**src/rtl/ifetch_prefetch.sv**
```systemverilog
// Instruction fetch stage with a two-entry buffer: CUR holds the demand-fetched
// word, NXT holds a sequential prefetch of CUR+1, filled over a req/ack memory port.
module ifetch_prefetch #(
  parameter int unsigned TIMEOUT = 255
) (
  input  logic        clk,
  input  logic        rst,
  input  logic [15:0] pc,
  input  logic        flush,
  output logic [15:0] instruction,
  output logic        instr_valid,
  output logic        mem_req,
  output logic [15:0] mem_addr,
  input  logic        mem_ack,
  input  logic [15:0] mem_rdata,
  output logic        fetch_err
);

  localparam int unsigned AW = 16;
  localparam int unsigned DW = 16;
  localparam int unsigned CW = 8;

  typedef enum logic [1:0] {IDLE, DEMAND, PREFETCH, ERR} state_t;

  state_t          state, state_nx;
  logic            cur_v, cur_v_nx, nxt_v, nxt_v_nx;
  logic [AW-1:0]   cur_a, cur_a_nx, nxt_a, nxt_a_nx;
  logic [DW-1:0]   cur_d, cur_d_nx, nxt_d, nxt_d_nx;
  logic [AW-1:0]   req_addr, req_addr_nx;
  logic [AW-1:0]   mem_addr_nx;
  logic            mem_req_nx, fetch_err_nx;
  logic [CW-1:0]   cnt, cnt_nx;
  logic            drop, drop_nx;
  logic            hit_c, hit_n, ack_cycle;

  assign hit_c     = cur_v && (cur_a == pc);
  assign hit_n     = nxt_v && (nxt_a == pc);
  assign ack_cycle = mem_ack && ((state == DEMAND) || (state == PREFETCH));

  assign instr_valid = (hit_c || hit_n) && (state != ERR);
  assign instruction = !instr_valid ? '0 : (hit_c ? cur_d : nxt_d);

  // State register
  always_ff @(posedge clk or posedge rst) begin
    if (rst) begin
      state     <= IDLE;
      cur_v     <= 1'b0;
      cur_a     <= '0;
      cur_d     <= '0;
      nxt_v     <= 1'b0;
      nxt_a     <= '0;
      nxt_d     <= '0;
      req_addr  <= '0;
      mem_req   <= 1'b0;
      mem_addr  <= '0;
      fetch_err <= 1'b0;
      cnt       <= '0;
      drop      <= 1'b0;
    end else begin
      state     <= state_nx;
      cur_v     <= cur_v_nx;
      cur_a     <= cur_a_nx;
      cur_d     <= cur_d_nx;
      nxt_v     <= nxt_v_nx;
      nxt_a     <= nxt_a_nx;
      nxt_d     <= nxt_d_nx;
      req_addr  <= req_addr_nx;
      mem_req   <= mem_req_nx;
      mem_addr  <= mem_addr_nx;
      fetch_err <= fetch_err_nx;
      cnt       <= cnt_nx;
      drop      <= drop_nx;
    end
  end

  // Next-state, buffer update and request issue
  always_comb begin
    state_nx     = state;
    cur_v_nx     = cur_v;
    cur_a_nx     = cur_a;
    cur_d_nx     = cur_d;
    nxt_v_nx     = nxt_v;
    nxt_a_nx     = nxt_a;
    nxt_d_nx     = nxt_d;
    req_addr_nx  = req_addr;
    mem_req_nx   = mem_req;
    mem_addr_nx  = mem_addr;
    fetch_err_nx = fetch_err;
    cnt_nx       = cnt;
    drop_nx      = drop;

    // Promote NXT to CUR once the core moves onto it; held off while a fill lands
    if ((state != ERR) && hit_n && !hit_c && !flush && !ack_cycle) begin
      cur_v_nx = 1'b1;
      cur_a_nx = nxt_a;
      cur_d_nx = nxt_d;
      nxt_v_nx = 1'b0;
    end

    case (state)
      IDLE: begin
        if (!flush) begin
          if (!hit_c && !hit_n) begin
            mem_req_nx  = 1'b1;
            mem_addr_nx = pc;
            req_addr_nx = pc;
            cnt_nx      = '0;
            drop_nx     = 1'b0;
            state_nx    = DEMAND;
          end else if (hit_c && !(nxt_v && (nxt_a == cur_a + 16'd1))) begin
            mem_req_nx  = 1'b1;
            mem_addr_nx = cur_a + 16'd1;
            cnt_nx      = '0;
            drop_nx     = 1'b0;
            state_nx    = PREFETCH;
          end
        end
      end
      DEMAND, PREFETCH: begin
        if (mem_ack) begin
          mem_req_nx = 1'b0;
          drop_nx    = 1'b0;
          state_nx   = IDLE;
          if (!drop && !flush) begin
            if (state == DEMAND) begin
              cur_v_nx = 1'b1;
              cur_a_nx = req_addr;
              cur_d_nx = mem_rdata;
            end else begin
              nxt_v_nx = 1'b1;
              nxt_a_nx = mem_addr;
              nxt_d_nx = mem_rdata;
            end
          end
        end else if (cnt == CW'(TIMEOUT - 1)) begin
          mem_req_nx   = 1'b0;
          fetch_err_nx = 1'b1;
          state_nx     = ERR;
        end else begin
          cnt_nx = cnt + 8'd1;
          if (flush) drop_nx = 1'b1;
        end
      end
      default: begin
        state_nx = ERR;
      end
    endcase

    if (flush && (state != ERR)) begin
      cur_v_nx = 1'b0;
      nxt_v_nx = 1'b0;
    end
  end

endmodule

```
**config.mk**
```make
export PLATFORM = asap7
export DESIGN_NAME = ifetch_prefetch
export DESIGN_NICKNAME = d
export VERILOG_FILES = /design/src/rtl/ifetch_prefetch.sv
export SDC_FILE = /design/constraint.sdc
export NUM_CORES = 1
export LEC_CHECK = 0
export BUFFER_PORTS_ARGS = -buffer_cell BUFx2_ASAP7_75t_R
export CAP_MARGIN = 15
export CORE_UTILIZATION = 61
export CORNER = WC
export DETAILED_ROUTE_END_ITERATION = 8
export PLACE_DENSITY = 0.83
export SLEW_MARGIN = 15
export SYNTH_ARGS = -nofsm -noshare
export SYNTH_HDL_FRONTEND = slang
export SYNTH_SLANG_ARGS = --single-unit
```
**constraint.sdc**
```tcl
# times in ps, capacitances in fF
create_clock -name clk -period 750 [get_ports clk]
set_clock_uncertainty 10 [all_clocks]
set_input_delay 150 -clock clk [delete_from_list [all_inputs] [get_ports clk]]
set_output_delay 150 -clock clk [all_outputs]
set_load 1 [all_outputs]
```
**asap7_excerpts/config.mk**
```make
# Some lines of asap7/config.mk
# A value set with ?= is a default, which the design's own settings replace.
export DONT_USE_CELLS          = *x1p*_ASAP7* *xp*_ASAP7*
export DONT_USE_CELLS          += SDF* ICG*
export IO_PLACER_H             ?= M4
export IO_PLACER_V             ?= M5
export MIN_ROUTING_LAYER       ?= M2
export MIN_CLK_ROUTING_LAYER   ?= M4
export MAX_ROUTING_LAYER       ?= M7
```
**asap7_excerpts/tech.lef**
```lef
# Some lines of asap7/lef/asap7_tech_1x_201209.lef
LAYER M2
  TYPE ROUTING ;
  DIRECTION HORIZONTAL ;
  WIDTH 0.018 ;
  PITCH 0.045 0.036 ;
END M2
LAYER M3
  TYPE ROUTING ;
  DIRECTION VERTICAL ;
  PITCH 0.036 ;
  WIDTH 0.018 ;
END M3
LAYER M4
  TYPE ROUTING ;
  DIRECTION HORIZONTAL ;
  PITCH 0.048 ;
  WIDTH 0.024 ;
END M4
LAYER M5
  TYPE ROUTING ;
  DIRECTION VERTICAL ;
  PITCH 0.048 ;
  WIDTH 0.024 ;
END M5
LAYER M6
  TYPE ROUTING ;
  DIRECTION HORIZONTAL ;
  PITCH 0.064 ;
  WIDTH 0.032 ;
END M6
LAYER M7
  TYPE ROUTING ;
  DIRECTION VERTICAL ;
  PITCH 0.064 ;
  WIDTH 0.032 ;
  TYPE ROUTING ;
  DIRECTION VERTICAL ;
END M7
# Some lines of asap7/lef/asap7sc7p5t_28_R_1x_220121a.lef
SITE asap7sc7p5t
  CLASS CORE ;
  SIZE 0.054 BY 0.270 ;
END asap7sc7p5t
```
**asap7_excerpts/setRC.tcl**
```tcl
# Some lines of asap7/setRC.tcl
# kohm/um and fF/um, for estimates until the routed wires are extracted.
set_layer_rc -layer M2 -resistance 4.62311E-02 -capacitance 1.84542E-01
set_layer_rc -layer M3 -resistance 3.63251E-02 -capacitance 1.53955E-01
set_layer_rc -layer M4 -resistance 2.03083E-02 -capacitance 1.89434E-01
set_layer_rc -layer M5 -resistance 1.93005E-02 -capacitance 1.71593E-01
set_layer_rc -layer M6 -resistance 1.18619E-02 -capacitance 1.76146E-01
set_layer_rc -layer M7 -resistance 1.25311E-02 -capacitance 1.47030E-01
set_wire_rc -signal -resistance 3.23151E-02 -capacitance 1.73323E-01
set_wire_rc -clock -resistance 5.13971E-02 -capacitance 1.44549E-01
```
**asap7_excerpts/cells.lib**
```liberty
/* Excerpt of the cell library that the flow read, with its values unchanged. It holds, for a
   selection of cell families, the type with the most instances after synthesis. It also covers part
   of the worst setup path after synthesis. Some of that path's arcs have their delay table, in
   full. Units and nominal conditions, the same in each file, are given once. Other cells,
   attributes and tables are omitted. */
/* asap7/lib/NLDM/asap7sc7p5t_AO_RVT_SS_nldm_211120.lib.gz */
library (asap7sc7p5t_AO_RVT_SS_nldm_211120) {
  delay_model : table_lookup;
  capacitive_load_unit (1,ff);
  leakage_power_unit : "1pW";
  time_unit : "1ps";
  voltage_unit : "1V";
  nom_temperature : 100;
  nom_voltage : 0.63;
  operating_conditions (PVT_0P63V_100C) {
    process : 1;
    temperature : 100;
    voltage : 0.63;
  }
  cell (AO21x1_ASAP7_75t_R) {
    area : 0.08748;
    leakage_power () {
      value : 1595.57;
    }
    pin (Y) {
      direction : output;
      function : "(A1 * A2) + (B)";
    }
    pin (A1) {
      direction : input;
      capacitance : 0.514506;
      rise_capacitance : 0.514506;
      fall_capacitance : 0.50706;
    }
    pin (A2) {
      direction : input;
      capacitance : 0.528252;
      rise_capacitance : 0.528014;
      fall_capacitance : 0.528252;
    }
    pin (B) {
      direction : input;
      capacitance : 0.529141;
      rise_capacitance : 0.525341;
      fall_capacitance : 0.529141;
    }
  }
}
/* asap7/lib/NLDM/asap7sc7p5t_INVBUF_RVT_SS_nldm_220122.lib.gz */
library (asap7sc7p5t_INVBUF_RVT_SS_nldm_211120) {
  lu_table_template (delay_template_7x7_x1) {
    variable_1 : input_net_transition;
    variable_2 : total_output_net_capacitance;
  }
  cell (BUFx2_ASAP7_75t_R) {
    area : 0.0729;
    pin (Y) {
      direction : output;
      function : "A";
      timing () {
        related_pin : "A";
        timing_sense : positive_unate;
        timing_type : combinational;
        cell_rise (delay_template_7x7_x1) {
          index_1 ("5, 10, 20, 40, 80, 160, 320");
          index_2 ("1.44, 2.88, 5.76, 11.52, 23.04, 46.08, 92.16");
          values ( \
            "24.4071, 29.7048, 39.3654, 58.0474, 95.0163, 168.819, 316.285", \
            "26.3042, 31.6256, 41.1868, 59.9505, 96.839, 170.67, 318.201", \
            "29.897, 35.1704, 44.8399, 63.53, 100.531, 174.337, 321.807", \
            "36.702, 41.9959, 51.6744, 70.2806, 107.291, 181.112, 328.579", \
            "46.8935, 52.3365, 62.1418, 80.8792, 117.768, 191.583, 339.081", \
            "60.9308, 66.7068, 76.5867, 95.437, 132.318, 205.994, 353.48", \
            "79.8397, 86.3696, 96.8407, 115.442, 152.355, 226.391, 373.977" \
          );
        }
      }
    }
    pin (A) {
      direction : input;
      capacitance : 0.5065;
      rise_capacitance : 0.5065;
      fall_capacitance : 0.506375;
    }
  }
  cell (INVx1_ASAP7_75t_R) {
    area : 0.04374;
    leakage_power () {
      value : 707.158;
    }
    pin (Y) {
      direction : output;
      function : "!A";
    }
    pin (A) {
      direction : input;
      capacitance : 0.578766;
      rise_capacitance : 0.578766;
      fall_capacitance : 0.578112;
    }
  }
}
/* asap7/lib/NLDM/asap7sc7p5t_OA_RVT_SS_nldm_211120.lib.gz */
library (asap7sc7p5t_OA_RVT_SS_nldm_211120) {
  lu_table_template (delay_template_7x7_x1) {
    variable_1 : input_net_transition;
    variable_2 : total_output_net_capacitance;
  }
  cell (OA21x2_ASAP7_75t_R) {
    area : 0.10206;
    pin (Y) {
      direction : output;
      function : "(A1 * B) + (A2 * B)";
      timing () {
        related_pin : "A1";
        timing_sense : positive_unate;
        timing_type : combinational;
        cell_rise (delay_template_7x7_x1) {
          index_1 ("5, 10, 20, 40, 80, 160, 320");
          index_2 ("1.44, 2.88, 5.76, 11.52, 23.04, 46.08, 92.16");
          values ( \
            "30.1973, 35.9995, 46.1266, 65.0827, 102.224, 176.124, 323.655", \
            "31.7284, 37.5386, 47.669, 66.6202, 103.766, 177.669, 325.215", \
            "35.1807, 40.9632, 51.1013, 70.0567, 107.191, 181.087, 328.617", \
            "41.7221, 47.4843, 57.5448, 76.5011, 113.65, 187.568, 335.124", \
            "52.1148, 57.9889, 68.2096, 87.2238, 124.394, 198.317, 345.894", \
            "66.5878, 72.7347, 82.9906, 102.009, 139.286, 213.206, 360.793", \
            "86.1749, 92.9303, 103.567, 122.737, 159.909, 234.004, 381.746" \
          );
        }
      }
    }
    pin (A1) {
      direction : input;
      capacitance : 0.513005;
      rise_capacitance : 0.508331;
      fall_capacitance : 0.513005;
    }
    pin (A2) {
      direction : input;
      capacitance : 0.542924;
      rise_capacitance : 0.542924;
      fall_capacitance : 0.542145;
    }
    pin (B) {
      direction : input;
      capacitance : 0.531608;
      rise_capacitance : 0.531608;
      fall_capacitance : 0.525547;
    }
  }
}
/* asap7/lib/NLDM/asap7sc7p5t_SEQ_RVT_SS_nldm_220123.lib */
library (asap7sc7p5t_SEQ_RVT_SS_nldm_220123) {
  cell (DFFASRHQNx1_ASAP7_75t_R) {
    area : 0.37908;
    leakage_power () {
      value : 4004.39;
    }
    pin (QN) {
      direction : output;
      function : "IQN";
    }
    pin (CLK) {
      direction : input;
      capacitance : 0.433982;
      rise_capacitance : 0.433982;
      fall_capacitance : 0.433396;
    }
    pin (D) {
      direction : input;
      capacitance : 0.527811;
      rise_capacitance : 0.527811;
      fall_capacitance : 0.521693;
    }
    pin (RESETN) {
      direction : input;
      capacitance : 0.704025;
      rise_capacitance : 0.704025;
      fall_capacitance : 0.701066;
    }
    pin (SETN) {
      direction : input;
      capacitance : 1.02641;
      rise_capacitance : 1.02641;
      fall_capacitance : 1.0259;
    }
    ff (IQN,IQNN) {
      clear : "!SETN";
      clocked_on : "CLK";
      next_state : "!D";
      preset : "!RESETN";
    }
  }
}
/* asap7/lib/NLDM/asap7sc7p5t_SIMPLE_RVT_SS_nldm_211120.lib.gz */
library (asap7sc7p5t_SIMPLE_RVT_SS_nldm_211120) {
  lu_table_template (delay_template_7x7_x1) {
    variable_1 : input_net_transition;
    variable_2 : total_output_net_capacitance;
  }
  cell (AND4x1_ASAP7_75t_R) {
    area : 0.10206;
    pin (Y) {
      direction : output;
      function : "(A * B * C * D)";
      timing () {
        related_pin : "C";
        timing_sense : positive_unate;
        timing_type : combinational;
        cell_rise (delay_template_7x7_x1) {
          index_1 ("5, 10, 20, 40, 80, 160, 320");
          index_2 ("0.72, 1.44, 2.88, 5.76, 11.52, 23.04, 46.08");
          values ( \
            "42.6925, 49.1964, 60.2025, 79.7712, 117.068, 190.849, 338.085", \
            "43.8731, 50.4085, 61.403, 80.9783, 118.27, 192.053, 339.292", \
            "45.9436, 52.4657, 63.4462, 83.0144, 120.322, 194.108, 341.348", \
            "49.8562, 56.3401, 67.2773, 86.8373, 124.142, 197.926, 345.17", \
            "56.5809, 63.245, 74.4758, 94.2059, 131.554, 205.337, 352.605", \
            "67.1989, 74.1178, 85.4863, 105.533, 143.366, 217.299, 364.518", \
            "83.2477, 90.7272, 102.639, 123.149, 161.103, 235.43, 382.97" \
          );
        }
      }
    }
    pin (A) {
      direction : input;
      capacitance : 0.553061;
      rise_capacitance : 0.552403;
      fall_capacitance : 0.553061;
    }
    pin (B) {
      direction : input;
      capacitance : 0.510941;
      rise_capacitance : 0.510941;
      fall_capacitance : 0.502132;
    }
    pin (C) {
      direction : input;
      capacitance : 0.507309;
      rise_capacitance : 0.507309;
      fall_capacitance : 0.496968;
    }
    pin (D) {
      direction : input;
      capacitance : 0.526481;
      rise_capacitance : 0.526481;
      fall_capacitance : 0.514802;
    }
  }
}
```
* Use of the excerpt's cells after synthesis
Cells by type:
- AO21x1 | number 122, area of all instances 10.673 µm²
- DFFASRHQNx1 | number 111, area of all instances 42.078 µm²
- INVx1 | number 105, area of all instances 4.593 µm²
- OA21x2 | number 78, area of all instances 7.961 µm²
- BUFx2 | number 61, area of all instances 4.447 µm²
- AND4x1 | number 8, area of all instances 0.816 µm²
- types not in the excerpt (35) | number 349, area of all instances 39.687 µm²
- total | number 834, area of all instances 110.254 µm²

* Worst setup path after synthesis, arc by arc
OpenSTA, ideal clock, no wires.
Start of the path: path type input -> output, input arrival 150.0 ps
Arcs:
- XOR2x2 | timing arc A -> Y, edges fall -> rise, input slew 0.0 ps, fanout 2, load capacitance 0.94 fF, cell delay 43.8 ps, output arrival 193.8 ps
- AND4x1 | timing arc C -> Y, edges rise -> rise, input slew 16.8 ps, fanout 1, load capacitance 0.48 fF, cell delay 43.1 ps, output arrival 236.9 ps
- AND5x1 | timing arc A -> Y, edges rise -> rise, input slew 19.7 ps, fanout 1, load capacitance 0.47 fF, cell delay 52.7 ps, output arrival 289.6 ps
- AND5x1 | timing arc E -> Y, edges rise -> rise, input slew 22.0 ps, fanout 1, load capacitance 0.48 fF, cell delay 60.5 ps, output arrival 350.2 ps
- AND5x1 | timing arc A -> Y, edges rise -> rise, input slew 22.2 ps, fanout 1, load capacitance 0.51 fF, cell delay 53.6 ps, output arrival 403.7 ps
- OA21x2 | timing arc A1 -> Y, edges rise -> rise, input slew 22.5 ps, fanout 8, load capacitance 3.06 fF, cell delay 42.4 ps, output arrival 446.2 ps
- BUFx2 | timing arc A -> Y, edges rise -> rise, input slew 30.2 ps, fanout 10, load capacitance 4.28 fF, cell delay 43.4 ps, output arrival 489.5 ps
- OA211x2 | timing arc B -> Y, edges rise -> rise, input slew 36.3 ps, fanout 1, load capacitance 0.51 fF, cell delay 42.9 ps, output arrival 532.5 ps
- BUFx2 | timing arc A -> Y, edges rise -> rise, input slew 16.2 ps, fanout 1, load capacitance 1.00 fF, cell delay 26.9 ps, output arrival 559.4 ps
At the end point: arrival 559.4 ps, required time 590.0 ps, setup slack 30.6 ps

==> impl.org <==
** Status
- Outcome :: complete, but fails checks
- The checks that failed: negative setup slack.

** Die
- The floorplan step defined a core boundary enclosing 177 um^2.
- Starting density of the core :: 62.2%
- Chip Width :: 15.4 um
- The die covers 239 um^2.
- Num ports :: 71
- Die outline height :: 15.4 um
- Row generation in the floorplan step produced 49 rows.

** Timing
- Min Tclk post-route :: 790 ps
- Unrepaired setup endpoints after global routing :: true
- Number of endpoints with negative hold slack in the final report :: 0
- Setup violations remaining at the end of the flow were counted as 17.
- Max transition margin :: 21.6%
- Max Fclk :: 1.27 GHz
- The final max-slew violation count came to 0.
- For the pin with the worst max-slew slack, the measured transition is 251 ps.
- Post-route clock period utilization :: 105%
- Setup slack after layout :: -39.8 ps
- Worst hold margin :: 60.9 ps

** Clock tree
- For this design, the CTS-stage hold fixing added 0 buffers.
- TritonCTS built the clock tree.
- After clock tree synthesis, the clock-pin slew on the worst setup and hold paths is 51 ps.
- Clock latency on the worst-skew pair, taken at its later pin, is 102 ps.
- The H-tree was split into 3 levels.
- Number of CTS-inserted buffers :: 9
- In this run the clock root is driven by a BUFx4.
- In this run the deepest clock path goes through 2 buffers.
- Clock tree synthesis found a total of 111 sinks.

** Logic synthesis
- Top post-synthesis cells by area :: DFFASRHQNx1, AO21x1, OA21x2
- For this run, the register share of the synthesized area comes to 38.2%.
- Distinct cell type count of the synthesized netlist :: 41
- DFFASRHQNx1 takes more of the synthesized area than any other cell.
- Fraction of synthesized cell area taken by the top area cell type :: 38.2%
- Library cell with the highest instance count after synthesis :: AO21x1
- Share of synthesized registers carrying an async set or reset :: 100%
- Syn avg cell area :: 0.132 um^2
- Number of instances in the synthesized netlist :: 834
- The mapped netlist covers 110 um^2.
- Yosys warning total :: 1
- Synthesis inferred 111 register bits.
- Among all flip-flop cells after synthesis, the most frequent one is DFFASRHQNx1.
- By count the netlist is led by AO21x1, DFFASRHQNx1, INVx1.

** Cells and area
- Number of antenna repair diodes :: 0
- Final design utilization :: 69.9%
- Cells with a size suffix above 1 make up 38.1% of the layout.
- Growth of design area from synthesis to finish :: 12.3%
- In the final design database the tool counted 1034 nets.

** Routing
- The pre-antenna-repair detailed-routing pass consisted of 4 iterations.
- Routed wire per std cell :: 2.31 um
- For this block, the routed nets add up to 2540 um of wire.
- Per-cell via count in the routed design :: 7.85
- Across all layers, the routed design uses 8645 vias.
- Once detail routing completed, the nets flagged for antenna violations numbered 0.
- For this run, design rule violations remaining after detail routing come to 0.
- For this block, the initial DRC count from the detailed router was 220.

** Run
- Max-cap violations :: 0

** Critical path
- STA classifies the critical path endpoint as a primary output.
- STA classifies the critical path startpoint as a flop.
- The setup path with the least slack is of type reg2out.
- Data arrival time of the worst path :: 630 ps
- At the worst endpoint, the required time is 590 ps.
- Worst Path Max Fanout :: 5

** Placement
- Routability-driven placement finished with a final weighted congestion of 0.631.
- The wire-length estimate of the detail-placed layout is 1770 um.
- During placement, the flow inserted port buffers numbering 70.

** GRT
- Entering global routing, the biggest net connects 68 pins.
- Summed over all layers, the global routing overflow is 0.
- The via count of the first global-routing pass is 7476.
- Global-route wire length before repair :: 3920 um
- Overall global routing resource usage :: 12.7%

** Power
- Leakage component of the power :: 1180 nW
- IR analysis of the VDD net gives a maximum drop of 1980 uV.
- For this design the ratio of total power to cell area is 6570 nW/um^2.

** Hold path
- The worst hold path belongs to the class in2reg.
registers in the layout, summed over array words and instances, names as in the netlist:
signal / flops
nxt_v: 1
cur_d: 16
nxt_a: 16
mem_addr: 16
state: 2
cur_a: 16
nxt_d: 16
drop: 1
cur_v: 1
fetch_err: 1
mem_req: 1
cnt: 8
req_addr: 16
per-layer routing:
layer | part of all wire (%) | global-route usage [%] | routed length (um)
M2 | 34 | 31.6 | 858
M3 | 49 | 25.0 | 1240
M4 | 15 | 2.58 | 376
M5 | 2.5 | 2.95 | 64
M6 | 0 | 0 | 0
M7 | 0 | 0 | 0
cells by family (layout without fill, tap and decap cells):
group / Yosys count / after routing / share of synthesized area [%]
flops: 111 / 111 / 38.2
simple gates: 189 / 190 / 16.5
other cells: 1 / 111 / 0.0397
buf+inv: 184 / 240 / 10.0
xor+xnor: 45 / 45 / 6.59
compound gates: 304 / 306 / 28.7
timing repair:
| action | in CTS | in global routing |
|---|---|---|
| endpoints found under the setup margin | 17 | 33 |
| resized for setup | 22 | 0 |
| pin swaps | 23 | 6 |
| gates cloned | 3 | 0 |
| setup buffers | 4 | 3 |
report_power, final:
group | switching, mW | internal (mW) | total (mW) | leakage [nW]
Clock | 0.0483 | 0.0258 | 0.0741 | 28.1
Combinational | 0.199 | 0.249 | 0.450 | 877
Sequential | 0.0532 | 0.237 | 0.290 | 272
critical path, cell delays in order, from the launching register on:
cell,delay (ps)
DFFASRHQNx1,115
XOR2x2,63
AND4x1,44
AND5x1,57
AND5x1,65
AND5x2,58
OA21x2,51
OA211x2,45
BUFx3,26
per-stage QoR:
| step | cells | total power, mW | TNS, ps | setup WS, ps | instance area (um^2) |
|---|---|---|---|---|---|
| after floorplan | 944 | 0.673 | 0 | 30.6 | 115 |
| after global placement | 1075 | 0.725 | -69.6 | -5.10 | 120 |
| after detailed placement | 1075 | 0.729 | -167 | -11.2 | 120 |
| after CTS | 1098 | 0.807 | -482 | -33.4 | 123 |
| after global routing | 1101 | 0.837 | -844 | -55.3 | 124 |
| final | 1101 | 0.814 | -532 | -39.8 | 124 |
final cells by class:
| cell class | count | area, um^2 |
|---|---|---|
| clock buffer | 11 | 1.20 |
| clock inverter | 5 | 0.700 |
| fill | 925 | 53.4 |
| inverter | 105 | 4.64 |
| multi-input combinational | 541 | 58.0 |
| sequential | 111 | 42.1 |
| tap | 98 | 2.86 |
| tie | 111 | 4.86 |
| timing repair buffer | 119 | 9.51 |
path summary, 6_finish.rpt:
check                                 startpoint  cells past startpoint                       to  slack [ps]
max                         nxt_a[5]$_DFFE_PP0P_                      8           instruction[1]         -40
min                                 mem_rdata[2]                      2       cur_d[2]$_DFF_PP0_          61
max reg2reg                   cur_a[3]$_DFF_PP0_                     11  mem_addr[1]$_DFFE_PP0P_          23
min reg2reg                fetch_err$_DFFE_PP0P_                      1    fetch_err$_DFFE_PP0P_          70
max in group asynchronous                    rst                      3  req_addr[3]$_DFFE_PP0P_         442
min in group asynchronous                    rst                      2       cur_d[2]$_DFF_PP0_          86
cells in the final DEF, fill, tap and decap left out, types with 11 or more instances in the layout:
master	n
AO21x1	122
DFFASRHQNx1	111
TIEHIx1	111
INVx1	104
BUFx2	89
OA21x2	80
OA211x2	60
NAND2x1	52
OR2x2	31
XOR2x2	30
BUFx3	24
AND2x2	19
OR3x1	18
AND3x1	12
XNOR2x2	12
OR4x1	12
AND5x1	11
AOI21x1	11
(Power assumes the default switching activity.)
